### src/rtl/ssd_scan_decoder_pkg.sv
// ssd_pkg: constants shared between the 7-segment driver and this scan decoder.
//  - SEG_0..SEG_F : active-low cathode patterns {g,f,e,d,c,b,a} for hex 0-F
//  - SEG_BLANK    : all segments dark
//  - state_t      : scan-decoder FSM state encoding
package ssd_pkg;

  localparam logic [6:0] SEG_0 = 7'b1000000;
  localparam logic [6:0] SEG_1 = 7'b1111001;
  localparam logic [6:0] SEG_2 = 7'b0100100;
  localparam logic [6:0] SEG_3 = 7'b0110000;
  localparam logic [6:0] SEG_4 = 7'b0011001;
  localparam logic [6:0] SEG_5 = 7'b0010010;
  localparam logic [6:0] SEG_6 = 7'b0000010;
  localparam logic [6:0] SEG_7 = 7'b1111000;
  localparam logic [6:0] SEG_8 = 7'b0000000;
  localparam logic [6:0] SEG_9 = 7'b0010000;
  localparam logic [6:0] SEG_A = 7'b0001000;
  localparam logic [6:0] SEG_B = 7'b0000011;
  localparam logic [6:0] SEG_C = 7'b1000110;
  localparam logic [6:0] SEG_D = 7'b0100001;
  localparam logic [6:0] SEG_E = 7'b0000110;
  localparam logic [6:0] SEG_F = 7'b0001110;

  localparam logic [6:0] SEG_BLANK = 7'b1111111;

  typedef enum logic [1:0] {
    ST_IDLE  = 2'd0,
    ST_TRACK = 2'd1,
    ST_HOLD  = 2'd2
  } state_t;

endpackage

### src/rtl/ssd_scan_decoder_if.sv
// ssd_scan_decoder_if: display bus plus decoded read-back outputs.
//  master : drives the display bus (an, seg[, dp]), observes decoded outputs
//  slave  : the scan decoder itself
//  Signals: an (active-low anodes), seg (active-low {g,f,e,d,c,b,a}),
//  value, digit_valid, digit_err, update; with SSD_DP_EN also dp and dp_out.
interface ssd_scan_decoder_if #(
  parameter int NUM_DIGITS = 4
);

  logic [NUM_DIGITS-1:0]   an;
  logic [6:0]              seg;
  logic [4*NUM_DIGITS-1:0] value;
  logic [NUM_DIGITS-1:0]   digit_valid;
  logic [NUM_DIGITS-1:0]   digit_err;
  logic                    update;
`ifdef SSD_DP_EN
  logic                    dp;
  logic [NUM_DIGITS-1:0]   dp_out;

  modport master (output an, seg, dp,
                  input  value, digit_valid, digit_err, update, dp_out);
  modport slave  (input  an, seg, dp,
                  output value, digit_valid, digit_err, update, dp_out);
`else
  modport master (output an, seg,
                  input  value, digit_valid, digit_err, update);
  modport slave  (input  an, seg,
                  output value, digit_valid, digit_err, update);
`endif

endinterface

### src/rtl/ssd_segment_decode.sv
// ssd_segment_decode: combinational inverse of the hex-to-segment table.
//  seg      in  7  active-low cathodes {g,f,e,d,c,b,a}
//  nibble   out 4  decoded hex value (0 when not a hex pattern)
//  is_hex   out 1  seg matches one of the 16 driver patterns
//  is_blank out 1  seg is all dark
module ssd_segment_decode
  import ssd_pkg::*;
(
  input  logic [6:0] seg,
  output logic [3:0] nibble,
  output logic       is_hex,
  output logic       is_blank
);

  always_comb begin
    nibble   = 4'h0;
    is_hex   = 1'b1;
    is_blank = 1'b0;
    case (seg)
      SEG_0:     nibble = 4'h0;
      SEG_1:     nibble = 4'h1;
      SEG_2:     nibble = 4'h2;
      SEG_3:     nibble = 4'h3;
      SEG_4:     nibble = 4'h4;
      SEG_5:     nibble = 4'h5;
      SEG_6:     nibble = 4'h6;
      SEG_7:     nibble = 4'h7;
      SEG_8:     nibble = 4'h8;
      SEG_9:     nibble = 4'h9;
      SEG_A:     nibble = 4'hA;
      SEG_B:     nibble = 4'hB;
      SEG_C:     nibble = 4'hC;
      SEG_D:     nibble = 4'hD;
      SEG_E:     nibble = 4'hE;
      SEG_F:     nibble = 4'hF;
      SEG_BLANK: begin
        is_hex   = 1'b0;
        is_blank = 1'b1;
      end
      default:   is_hex = 1'b0;
    endcase
  end

endmodule

### src/rtl/ssd_scan_decoder.sv
// ssd_scan_decoder: monitors a multiplexed active-low 7-segment bus and
// recovers the hex nibble shown on each digit.
//  clk, rst_n : clock, asynchronous active-low reset
//  bus (slave): an/seg in; value, digit_valid, digit_err, update out
//  Optional SSD_DP_EN: adds dp input and dp_out per-digit decimal-point outputs.
// A digit is captured once per stable dwell: the synced sample {an,seg[,dp]}
// must stay identical for STABLE_CYCLES samples while exactly one anode is low.
module ssd_scan_decoder
  import ssd_pkg::*;
#(
  parameter int NUM_DIGITS    = 4,
  parameter int STABLE_CYCLES = 16
) (
  input logic               clk,
  input logic               rst_n,
  ssd_scan_decoder_if.slave bus
);

  localparam int                    CW      = $clog2(STABLE_CYCLES);
  localparam logic [CW-1:0]         CNT_MAX = CW'(STABLE_CYCLES - 1);
  localparam int                    IW      = (NUM_DIGITS > 1) ? $clog2(NUM_DIGITS) : 1;
  localparam logic [NUM_DIGITS-1:0] ONE     = NUM_DIGITS'(1);

  logic [NUM_DIGITS-1:0]   an_p0, an_p1, an_p2;
  logic [6:0]              seg_p0, seg_p1, seg_p2;
  logic [CW-1:0]           cnt_q;
  state_t                  state_q, state_d;
  logic                    changed, one_hot, capture;
  logic [NUM_DIGITS-1:0]   an_low;
  logic [IW-1:0]           dig_idx;
  logic [IW+1:0]           nib_lsb;
  logic [3:0]              nibble;
  logic                    is_hex, is_blank;
  logic [4*NUM_DIGITS-1:0] value_q;
  logic [NUM_DIGITS-1:0]   valid_q, err_q;
  logic                    update_q;
`ifdef SSD_DP_EN
  logic                    dp_p0, dp_p1, dp_p2;
  logic [NUM_DIGITS-1:0]   dp_q;
`endif

  // Stage p0/p1: two-flop synchronizer; p2: previous synced sample
  always_ff @(posedge clk or negedge rst_n) begin
    if (!rst_n) begin
      an_p0  <= '1;
      an_p1  <= '1;
      an_p2  <= '1;
      seg_p0 <= '1;
      seg_p1 <= '1;
      seg_p2 <= '1;
`ifdef SSD_DP_EN
      dp_p0  <= 1'b1;
      dp_p1  <= 1'b1;
      dp_p2  <= 1'b1;
`endif
    end else begin
      an_p0  <= bus.an;
      an_p1  <= an_p0;
      an_p2  <= an_p1;
      seg_p0 <= bus.seg;
      seg_p1 <= seg_p0;
      seg_p2 <= seg_p1;
`ifdef SSD_DP_EN
      dp_p0  <= bus.dp;
      dp_p1  <= dp_p0;
      dp_p2  <= dp_p1;
`endif
    end
  end

  // Any field changing counts as one change, so a simultaneous an+seg
  // transition restarts the dwell only once.
  always_comb begin
    changed = (an_p1 != an_p2) || (seg_p1 != seg_p2);
`ifdef SSD_DP_EN
    changed = changed || (dp_p1 != dp_p2);
`endif
  end

  assign an_low  = ~an_p1;
  assign one_hot = (an_low != '0) && ((an_low & (an_low - ONE)) == '0);

  always_comb begin
    dig_idx = '0;
    for (int i = 0; i < NUM_DIGITS; i++) begin
      if (!an_p1[i]) dig_idx = IW'(i);
    end
  end

  assign nib_lsb = {dig_idx, 2'b00};

  ssd_segment_decode u_decode (
    .seg      (seg_p1),
    .nibble   (nibble),
    .is_hex   (is_hex),
    .is_blank (is_blank)
  );

  always_ff @(posedge clk or negedge rst_n) begin
    if (!rst_n)                cnt_q <= '0;
    else if (changed)          cnt_q <= '0;
    else if (cnt_q != CNT_MAX) cnt_q <= cnt_q + CW'(1);
  end

  always_ff @(posedge clk or negedge rst_n) begin
    if (!rst_n) state_q <= ST_IDLE;
    else        state_q <= state_d;
  end

  always_comb begin
    state_d = state_q;
    capture = 1'b0;
    if (changed) begin
      state_d = one_hot ? ST_TRACK : ST_IDLE;
    end else if (state_q == ST_TRACK && cnt_q == CNT_MAX) begin
      capture = 1'b1;
      state_d = ST_HOLD;
    end
  end

  // Output stage: per-digit registers, update pulses with the new values
  always_ff @(posedge clk or negedge rst_n) begin
    if (!rst_n) begin
      value_q  <= '0;
      valid_q  <= '0;
      err_q    <= '0;
      update_q <= 1'b0;
`ifdef SSD_DP_EN
      dp_q     <= '0;
`endif
    end else begin
      update_q <= capture;
      if (capture) begin
        if (is_hex) begin
          value_q[nib_lsb +: 4] <= nibble;
          valid_q[dig_idx]      <= 1'b1;
          err_q[dig_idx]        <= 1'b0;
        end else begin
          valid_q[dig_idx]      <= 1'b0;
          err_q[dig_idx]        <= ~is_blank;
        end
`ifdef SSD_DP_EN
        dp_q[dig_idx] <= ~dp_p1;
`endif
      end
    end
  end

  assign bus.value       = value_q;
  assign bus.digit_valid = valid_q;
  assign bus.digit_err   = err_q;
  assign bus.update      = update_q;
`ifdef SSD_DP_EN
  assign bus.dp_out      = dp_q;
`endif

endmodule
### src/flat_wrapper.sv
// flat-port wrapper written by rule: the top's interface ports become plain ports
module ssd_scan_decoder_flat import ssd_pkg::*;
#(
  parameter int NUM_DIGITS    = 4,
  parameter int STABLE_CYCLES = 16
)
  (clk, rst_n, bus_an, bus_seg, bus_value, bus_digit_valid, bus_digit_err, bus_update);
  ssd_scan_decoder_if #(.NUM_DIGITS(NUM_DIGITS)) bus_i ();
  input logic clk;
  input logic rst_n;
  input wire logic [$bits(bus_i.an)-1:0] bus_an;
  input wire logic [$bits(bus_i.seg)-1:0] bus_seg;
  output wire logic [$bits(bus_i.value)-1:0] bus_value;
  output wire logic [$bits(bus_i.digit_valid)-1:0] bus_digit_valid;
  output wire logic [$bits(bus_i.digit_err)-1:0] bus_digit_err;
  output wire logic [$bits(bus_i.update)-1:0] bus_update;
  assign bus_i.an = bus_an;
  assign bus_i.seg = bus_seg;
  assign bus_value = bus_i.value;
  assign bus_digit_valid = bus_i.digit_valid;
  assign bus_digit_err = bus_i.digit_err;
  assign bus_update = bus_i.update;
  ssd_scan_decoder #(.NUM_DIGITS(NUM_DIGITS), .STABLE_CYCLES(STABLE_CYCLES)) u_core (.clk(clk), .rst_n(rst_n), .bus(bus_i));
endmodule
### config.mk
export PLATFORM = ihp-sg13g2
export DESIGN_NAME = ssd_scan_decoder_flat
export DESIGN_NICKNAME = d
export VERILOG_FILES = /design/src/rtl/ssd_scan_decoder_pkg.sv /design/src/rtl/ssd_scan_decoder_if.sv /design/src/rtl/ssd_segment_decode.sv /design/src/rtl/ssd_scan_decoder.sv /design/src/flat_wrapper.sv
export SDC_FILE = /design/constraint.sdc
export NUM_CORES = 1
export LEC_CHECK = 0
export BUFFER_PORTS_ARGS = -buffer_cell sg13g2_buf_2
export CAP_MARGIN = 20
export CORE_MARGIN = 25
export CORE_UTILIZATION = 55
export CTS_BUF_LIST = sg13g2_buf_8 sg13g2_buf_16
export CTS_CLUSTER_SIZE = 6
export DETAILED_ROUTE_END_ITERATION = 10
export GPL_TIMING_DRIVEN = 0
export PLACE_DENSITY_LB_ADDON = 0.2
export REMOVE_ABC_BUFFERS = 1
export SYNTH_ARGS = -nofsm -noshare
export SYNTH_HDL_FRONTEND = slang
export SYNTH_SLANG_ARGS = --single-unit
### constraint.sdc
create_clock -name clk -period 2.1 [get_ports clk]
set_clock_uncertainty 0.1 [all_clocks]
set_input_delay 0.42 -clock clk [delete_from_list [all_inputs] [get_ports clk]]
set_output_delay 0.42 -clock clk [all_outputs]
set_load 0.005 [all_outputs]
Word level (Yosys, flattened, before mapping)
Cells that the tools add are included.

storage, ports and cells
  input port bits = 13
  register bits = 64
  output and inout bits = 25

cells by class
  reductions and logical operators = 11
  multiplexer cells = 19
  $lt $le $gt $ge = 2
  add/sub/neg operators = 3
  shifts and indexed selects = 2
  equal/unequal tests = 21
  bitwise operators = 7

operators with widths
  cell                                                  count
  one-hot mux 4 bit (15 select lines)                   1
  == test 7 bit, second input constant                  5
  == test 7 x 5 -> 1 bit, second input constant         3
  == test 7 x 6 -> 1 bit, second input constant         3
  bitwise mux 16 bit                                    1
  2-to-1 mux 4 bit                                      4
  OR reduction 16 bit                                   1
  variable shift 4 x 6 -> 16 bit, first input constant  1
  indexed part select 4 x 6 -> 16 bit                   1
  == test 7 x 2 -> 1 bit, second input constant         2
  == test 7 x 4 -> 1 bit, second input constant         2
  AND 4 bit                                             3
  2-to-1 mux 2 bit                                      4
  inverter 4 bit                                        2
  == test 7 x 3 -> 1 bit, second input constant         1
  logical NOT 7 bit                                     1
  2-to-1 mux 1 bit                                      7
  inequality test 7 bit                                 1
  negator 4 -> 6 bit                                    1
  adder 4 x 1 -> 4 bit, second input constant           1
  bitwise mux 4 bit                                     1
  == test 4 bit, second input constant                  1
  logical NOT 4 bit                                     1
  inequality test 4 bit                                 1
  13 further kinds                                      16

Longest topological paths before layout
Gate-level depths: netlist of the first run.

  depth in word-level cells = 10
  gate-level depth with buffers = 7

Cells and area by module
From an unflattened synthesis of the first run, not the netlist that was laid out.

second synthesis, totals
  cells, all modules = 234
  area, all modules = 5043.9 µm²

modules (own cells, without submodules)
  module              cells each  times used  area each (µm²)
  ssd_scan_decoder    177         1           4441.7
  ssd_segment_decode  57          1           602.3

Worst setup path before layout of the first run
Ideal clock, no wire load.

  kind = register to register
  start point = register u_core.cnt_q[0]
  end point = register u_core.value_q[11], in the netlist u_core.bus.value[11]
  arrival = 1.239 ns
  stages on the path, launching flop included = 7
  buffers on the path = 0
  setup slack = 0.642 ns
  cell sequence = dfrbpq_1 -> and4_1 -> nand3b_1 -> nor4_2 -> nand3b_1 -> nand2b_2 -> a21o_1

between the ends
  cells in the longest elaborated chain, start to end = 5

RTL lines
  element                        line                     RTL
  start, declared                ssd_scan_decoder.sv:26   logic [CW-1:0] cnt_q;
  start signal, assigned         ssd_scan_decoder.sv:102  else if (cnt_q != CNT_MAX) cnt_q <= cnt_q + CW'(1);
  == test 4 bit                  ssd_scan_decoder.sv:115  end else if (state_q == ST_TRACK && cnt_q == CNT_MAX) begin
  logical AND 1 bit              ssd_scan_decoder.sv:115
  2-to-1 mux 1 bit               ssd_scan_decoder.sv:115
  2-to-1 mux 1 bit               ssd_scan_decoder.sv:113  if (changed) begin
  named net u_core.capture       ssd_scan_decoder.sv:28   logic changed, one_hot, capture;
  AND reduction 2 bit (no line)  -
  end signal, assigned by index  ssd_scan_decoder.sv:135  value_q[nib_lsb +: 4] <= nibble;
  end, declared                  ssd_scan_decoder.sv:34   logic [4*NUM_DIGITS-1:0] value_q;

The timed path passes the listed nets, and every way through them passes these cells.
A chain may end at the register's enable or synchronous reset.

Worst setup path after layout of the first run
  start point = register u_core.seg_p1[2]
  end point = register u_core.value_q[9], in the netlist u_core.bus.value[9]

between the ends
  cells in the longest elaborated chain, start to end = 4
  elaborated cells on any way between the ends = 25
  classes of those cells = eq/ne: 16; shift: 1; mux: 4; reduce/logical: 4

RTL lines
  element                                                            line                      RTL
  start, declared                                                    ssd_scan_decoder.sv:25    logic [6:0] seg_p0, seg_p1, seg_p2;
  start signal, assigned                                             ssd_scan_decoder.sv:61    seg_p1 <= seg_p0;
  == test 7 x 4 -> 1 bit, or another cell as far along               ssd_segment_decode.sv:19  case (seg)
  one-hot mux 4 bit (15 select lines), or another cell as far along  ssd_segment_decode.sv:19
  indexed part select 4 x 6 -> 16 bit, or another cell as far along  ssd_scan_decoder.sv:135
  bitwise mux 16 bit or AND reduction 2 bit (tied branches)          -

Several ways; a longest one is shown, not always the timed one.

==> results of run 1 <==
-- layer usage --
layer | part of all wire [%] | up-vias | GRT usage, % | wire length, um
Metal1 | - | 1005 | - | -
Metal2 | 55 | 849 | 14.91 | 4466
Metal3 | 42 | 43 | 8.756 | 3439
Metal4 | 2.8 | 0 | 0 | 226
Metal5 | 0 | - | 0 | 0
-- stage by stage --
stage	hold slack [ns]	instance area, um2	instances	setup slack, ns	total power (uW)
2_1_floorplan	0.08358	4748	229	0.5734	1731
3_3_place_gp	0.08369	5084	266	0.1877	1767
3_5_place_dp	0.08422	5273	292	0.02713	1781
4_1_cts	0.09438	6029	310	0.2150	3334
5_1_grt	0.09450	6029	310	0.01222	3400
6_report	0.09083	6029	310	0.2074	3317
-- power groups by stage --
stage / Sequential (uW) / Combinational [uW] / Clock (uW)
floorplan: 1690 / 40.3 / 0
global placement: 1700 / 69.4 / 0
detailed placement: 1680 / 97.7 / 0
CTS: 1670 / 99.0 / 1560
global route: 1670 / 110 / 1620
finish: 1670 / 99.0 / 1550
-- sequential cells by signal, summed over array words and instances (netlist names) --
register / count
u_core.state_q: 2
u_core.bus.update: 1
u_core.bus.value: 16
u_core.seg_p2: 7
u_core.seg_p0: 7
u_core.an_p2: 4
u_core.bus.digit_valid: 4
u_core.cnt_q: 4
u_core.bus.digit_err: 4
u_core.an_p0: 4
u_core.seg_p1: 7
u_core.an_p1: 4
-- layout make-up --
type / count / area (um2)
multi-input cells: 139 / 1471
fillers: 374 / 2462
flip-flops and latches: 64 / 3135
inverters: 26 / 141.5
clock buffers: 17 / 749.3
repair buffers: 64 / 531.6
-- cells in the mapped netlist (4+ instances only) --
| master | count | area [um2] |
|---|---|---|
| a21o_1 | 4 | 50.80 |
| a21oi_1 | 7 | 63.50 |
| a22oi_1 | 10 | 108.5 |
| and2_1 | 5 | 45.36 |
| dfrbpq_1 | 64 | 3135 |
| inv_1 | 26 | 141.5 |
| mux2_1 | 4 | 72.58 |
| nand2_1 | 7 | 50.80 |
| nand2b_1 | 7 | 63.50 |
| nand3_1 | 6 | 54.43 |
| nand3b_1 | 9 | 114.3 |
| nor2_1 | 11 | 79.83 |
| nor2b_1 | 5 | 45.36 |
| nor3_1 | 8 | 72.58 |
| o21ai_1 | 23 | 208.7 |
| xnor2_1 | 11 | 159.7 |
-- cell families (layout without fill, tap and decap cells) --
family,after synthesis,count (layout),share of synthesized area [%]
AOI/OAI and AO/OA,45,45,9.152
xor gates and xnor gates,14,14,4.170
buffers and inverters,35,107,5.473
DFF,64,64,64.34
muxes,4,4,1.489
and+or+nand+nor,76,76,15.38
-- worst register-to-register path: stages (launching register included) --
cell      delay [ns]
dfrbpq_1        0.18
buf_1           0.18
buf_1           0.21
nand3b_1        0.14
nor4_1          0.15
nor3_1          0.10
nand4_1         0.08
buf_1           0.18
nor2b_1         0.30
a22oi_1         0.11
-- worst max path at each step --
stage / start / to / slack, ns / cells past startpoint
2_1_floorplan: u_core.seg_p1[1]$_DFF_PN1_ / u_core.bus.value[11]$_DFFE_PN0P_ / 0.57 / 6
3_3_place_gp: u_core.seg_p1[1]$_DFF_PN1_ / u_core.bus.digit_err[2]$_DFFE_PN0P_ / 0.19 / 6
3_5_place_dp: u_core.seg_p1[1]$_DFF_PN1_ / u_core.bus.digit_err[0]$_DFFE_PN0P_ / 0.03 / 8
4_1_cts: u_core.seg_p1[4]$_DFF_PN1_ / u_core.bus.digit_err[2]$_DFFE_PN0P_ / 0.21 / 7
5_1_grt: u_core.seg_p1[4]$_DFF_PN1_ / u_core.bus.digit_err[2]$_DFFE_PN0P_ / 0.01 / 7
6_report: u_core.seg_p1[2]$_DFF_PN1_ / u_core.bus.value[9]$_DFFE_PN0P_ / 0.21 / 9
-- placed cells by master, fill, tap and decap left out, types with 4 or more instances in the layout --
cell type / Yosys / routed
xnor2_1: 11 / 11
a21o_1: 4 / 4
a21oi_1: 7 / 7
nand3b_1: 9 / 9
o21ai_1: 23 / 23
buf_2: 2 / 37
nand3_1: 6 / 6
and2_1: 5 / 5
mux2_1: 4 / 4
a22oi_1: 10 / 10
nand2_1: 7 / 7
dfrbpq_1: 64 / 64
nor3_1: 8 / 8
buf_16: 0 / 16
inv_1: 26 / 26
nor2b_1: 5 / 5
nand2b_1: 7 / 7
buf_1: 3 / 27
nor2_1: 11 / 11
-- timing repair --
item                                    CTS  global route
setup buffers                             1             0
endpoints found under the setup margin    1             0
endpoints found under the hold margin     0             0
==> reports/qor.txt, run 1 <==
Status: finished, violations left
Delay-heaviest family, CP: simple AND/OR/NAND/NOR gates
Main flop type after synthesis: dfrbpq_1
Reg2Reg Depth: 9
Pleak: 0.2016 uW
Detail Placement HPWL: 6.066 mm
Initial antenna violation count: 0
Antenna cells: 0
Failing checks: fanout limit
Layout cell share with drive strength beyond 1: 18.06%
Final critical-path share of the clock period: 90.13%
CTS max path bufs: 2
# rows: 24
Synthesized area: 4873 um2
Worst path bufs/invs: 3
CTS tree: built
Max IR drop VDD: 4.656 mV
Post-synthesis cell count: 238
Die Y: 144.1 um
Crit path required time: 2.15 ns
Vias: 1,897
Crit path time final: 1.893 ns
NetSw: 480.8 uW
Initial Utilization: 57.39%
Sw Ratio: 14.50%
Post-synthesis sequential area ratio: 64.34%
Synth-to-Final Area Change: 23.72%
Final hold vios: 0
Slowest Stage Delay on Critical Path: 0.30 ns
Worst-skew pair later-pin latency: 0.29 ns
H-tree depth: 4
WHS Endpoint: u_core.an_p1[2]$_DFF_PN1_
Critical path peak fanout: 8
Final setup viols: 0
Post-Route Setup TNS: 0 ns
Crit path launch type: register
Final GP Congestion: 0.4799
Port Buffers: 37
Detail Route Antenna Nets: 0
Path type of the worst setup path: reg2reg
Nets@finish: 325
MaxCap Viol Count: 0
Root Buffer: buf_8
Power Density: 550.1 nW/um2
GR Util All Layers: 5.743%
Max-fanout violation count: 1
Fmax: 0.5284 GHz
CP arrival: 1.94 ns
Reg2Reg Setup Slack: 0.21 ns
Worst path cell trace: buf_1 > buf_1 > nand3b_1 > nor4_1 > nor3_1 > nand4_1 > buf_1 > nor2b_1 > a22oi_1
Slew of the pin with the lowest slew margin: 0.3350 ns
Hold wc startpoint: u_core.an_p0[2]$_DFF_PN1_
Mean area per synthesized cell: 20.48 um2
FF+latch count, synth: 64
Global route overflow: 0
Fin util: 71.00%
Slew Viols, Final: 0
Largest net degree at the start of global routing: 17
IO Count: 38
Post-route DRC: 0
Tapcell Cnt: 0
Min-Delay Path Depth: 0
Chip Width: 144.1 um
RSZ-0062 raised after global routing: no
Worst path slowest cell: nor2b_1
Hold_buf cts: 0
Initial DRC Count: 102
R2R Path End: u_core.bus.value[9]$_DFFE_PN0P_
Reg2reg start: u_core.seg_p1[2]$_DFF_PN1_
P_int: 2835 uW
Yosys warns: 1
Drt pass-1 iters: 4
WL/cell: 26.23 um
Die Footprint: 20,770 um2
Total CTS buffers: 17
Resized cells post-CTS: 0
Vias/cell: 6.119
First-pass GRT wire length: 13.13 mm
Reg clk slew, reported paths: 0.03 ns
Vias in the first global route: 1,973
Netlist cell types: 30
Rel. slew slack: 86.64%
Flop pwr share: 50.4%
Core area: 8491 um2
CP endpoint kind: register
Worst hold path type: reg2reg
Combinational Power Share: 3.0%
Most used cell, CP: buf_1
Clock sink count: 64
Overall routed net length: 8.132 mm
Clock group share of total power: 46.6%
Power figures use the tool's default switching activity.
==> inputs of run 2 (changes only) <==
- GPL_TIMING_DRIVEN: 0 -> 1
==> reports/qor.txt, run 2 (same netlist as run 1, synthesis figures left out) <==
Final hold vios: 0 (unchanged)
Clock sink count: 64 (unchanged)
H-tree depth: 4 (unchanged)
CP endpoint kind: register
# rows: 24 (unchanged)
Initial DRC Count: 150 (+47%)
Detail Route Antenna Nets: 0 (unchanged)
Most used cell, CP: nand3b_1
Crit path launch type: register
Min-Delay Path Depth: 0 (unchanged)
Reg2Reg Depth: 6 (-3)
Delay-heaviest family, CP: simple AND/OR/NAND/NOR gates
Global route overflow: 0 (unchanged)
Combinational Power Share: 2.7% (-0.3 points)
Wl on Metal2: 4.247 mm (-4.9%)
Slowest Stage Delay on Critical Path: 0.30 ns (about the same)
Vias: 1,885 (-0.63%)
R2R Path End: u_core.bus.digit_err[2]$_DFFE_PN0P_
Status: finished, violations left
Initial Utilization: 57.39% (unchanged)
CTS max path bufs: 2 (unchanged)
Failing checks: fanout limit
Total CTS buffers: 17 (unchanged)
Resized cells post-CTS: 0 (unchanged)
Max IR drop VDD: 3.220 mV (-31%)
Most frequent cells in the layout: 64 x dfrbpq_1, 37 x buf_2, 26 x inv_1
Max FFs per register: 16 (unchanged)
Final GP Congestion: 0.4836 (+0.77%)
Nets@finish: 320 (-1.5%)
Post-Route Setup TNS: 0 ns (unchanged)
MaxCap Viol Count: 0 (unchanged)
Critical path peak fanout: 7 (-1)
Synth-to-Final Area Change: 22.97%
Pleak: 0.2038 uW (+1.1%)
Post-route DRC: 0 (unchanged)
Vias in the first global route: 2,004 (+1.6%)
Root Buffer: buf_8
IO Count: 38 (unchanged)
Placed Cells: 288 (-1.4%)
WL/cell: 25.12 um (-4.2%)
Flop pwr share: 50.7% (+0.3 points)
Slew of the pin with the lowest slew margin: 0.2753 ns (-0.05969 ns)
Crit path time final: 1.677 ns (-0.2160 ns)
Hold_ws: 0.09167 ns (+0.0008398 ns)
Detail Placement HPWL: 5.745 mm (-5.3%)
Max-fanout violation count: 1 (unchanged)
Initial antenna violation count: 0 (unchanged)
GR Util All Layers: 5.480% (-0.26 points)
Post-CTS repair timing setup buffer count: 0 (-1)
CTS tree: built
Crit path required time: 2.17 ns (+0.02 ns)
CP arrival: 1.75 ns (-0.19 ns)
Most common cell after layout, fill and taps aside: dfrbpq_1
Chip Width: 144.1 um (unchanged)
Clock group share of total power: 46.7% (about the same)
WHS Endpoint: u_core.seg_p1[4]$_DFF_PN1_
Final critical-path share of the clock period: 79.84% (-10 points)
Drt pass-1 iters: 4 (unchanged)
Worst path bufs/invs: 1 (-2)
NetSw: 475.5 uW (-1.1%)
Die Y: 144.1 um (unchanged)
Slew Viols, Final: 0 (unchanged)
Worst-skew pair later-pin latency: 0.29 ns (about the same)
Reg2reg start: u_core.cnt_q[0]$_DFFE_PN0P_
Antenna cells: 0 (unchanged)
Power Density: 552.3 nW/um2 (+0.40%)
P_int: 2834 uW (about the same)
Routed wl Metal3: 3.309 mm (-3.8%)
Finished Layout Cells: 305 (-1.6%)
Reg clk slew, reported paths: 0.03 ns (about the same)
Hold wc startpoint: u_core.seg_p0[4]$_DFF_PN1_
Sw Ratio: 14.37% (-0.13 points)
Overall routed net length: 7.661 mm (-5.8%)
Worst path slowest cell: nor4_2
Largest net degree at the start of global routing: 17 (unchanged)
Reg2Reg Setup Slack: 0.42 ns (+0.22 ns)
Fmax: 0.5964 GHz (+13%)
Rel. slew slack: 89.02% (+2.4 points)
Top Layer Used: Metal4
First-pass GRT wire length: 12.63 mm (-3.8%)
Worst hold path type: reg2reg
Core area: 8491 um2 (unchanged)
Worst path cell trace: and4_1 > nand3b_1 > nor4_2 > nand3b_1 > inv_1 > mux2_1
Layout cell share with drive strength beyond 1: 18.36% (+0.30 points)
RSZ-0062 raised after global routing: no
Path type of the worst setup path: reg2reg
Die Footprint: 20,770 um2 (unchanged)
Port Buffers: 37 (unchanged)
Hold_buf cts: 0 (unchanged)
Final Power: 3310 uW (-0.20%)
Metal4 wire len: 104 um (-54%)
Tapcell Cnt: 0 (unchanged)
Filler cells: 363 (-2.9%)
Vias/cell: 6.180 (+1.0%)
Final setup viols: 0 (unchanged)
## run 2: how the worst max path moves through the flow
stage	start	end	slack, ns	cells after the start
floorplan	u_core.seg_p1[1]$_DFF_PN1_	u_core.bus.value[11]$_DFFE_PN0P_	0.57	6
global placement	u_core.seg_p1[6]$_DFF_PN1_	u_core.bus.value[7]$_DFFE_PN0P_	0.47	8
detailed placement	u_core.cnt_q[0]$_DFFE_PN0P_	u_core.bus.digit_err[2]$_DFFE_PN0P_	0.43	6
CTS	u_core.cnt_q[0]$_DFFE_PN0P_	u_core.bus.value[11]$_DFFE_PN0P_	0.41	6
global route	u_core.cnt_q[0]$_DFFE_PN0P_	u_core.bus.digit_err[2]$_DFFE_PN0P_	0.23	6
finish	u_core.cnt_q[0]$_DFFE_PN0P_	u_core.bus.digit_err[2]$_DFFE_PN0P_	0.42	6
## run 2: metrics by stage
| stage | worst slack, ns | util [%] | area [um2] |
|---|---|---|---|
| global placement | 0.4722 | 61.75 | 5244 |
| floorplan | 0.5734 | - | 4748 |
| detailed placement | 0.4333 | 61.75 | 5244 |
| finish | 0.4234 | 70.58 | 5993 |
| CTS | 0.4079 | 70.58 | 5993 |
| global route | 0.2290 | 70.58 | 5993 |
## run 2: cell type report
type                            instances  area [um2]  area share (%)
Multi-Input combinational cell        139        1471           24.55
Sequential cell                        64        3135           52.32
Timing Repair Buffer                   59       495.3           8.265
Clock buffer                           17       749.3           12.50
Inverter                               26       141.5           2.361
## run 2: power by group through the flow
| stage | clock network, uW | registers (uW) | logic [uW] |
|---|---|---|---|
| 2_1_floorplan | 0 | 1690 | 40.3 |
| 3_3_place_gp | 0 | 1690 | 87.9 |
| 3_5_place_dp | 0 | 1690 | 89.4 |
| 4_1_cts | 1560 | 1680 | 89.5 |
| 5_1_grt | 1610 | 1680 | 99.6 |
| 6_report | 1540 | 1680 | 89.2 |
## run 2: per-layer routing
metal   vias to the layer above  GRT usage, %
Metal5                        -             0
Metal2                      867         14.22
Metal4                        0             0
Metal1                      994             -
Metal3                       24         8.358
## run 2: worst register-to-register path: stages (launching register included)
cell and delay, ns:
dfrbpq_1 0.22, and4_1 0.20, nand3b_1 0.15, nor4_2 0.30, nand3b_1 0.26, inv_1 0.15, mux2_1 0.18
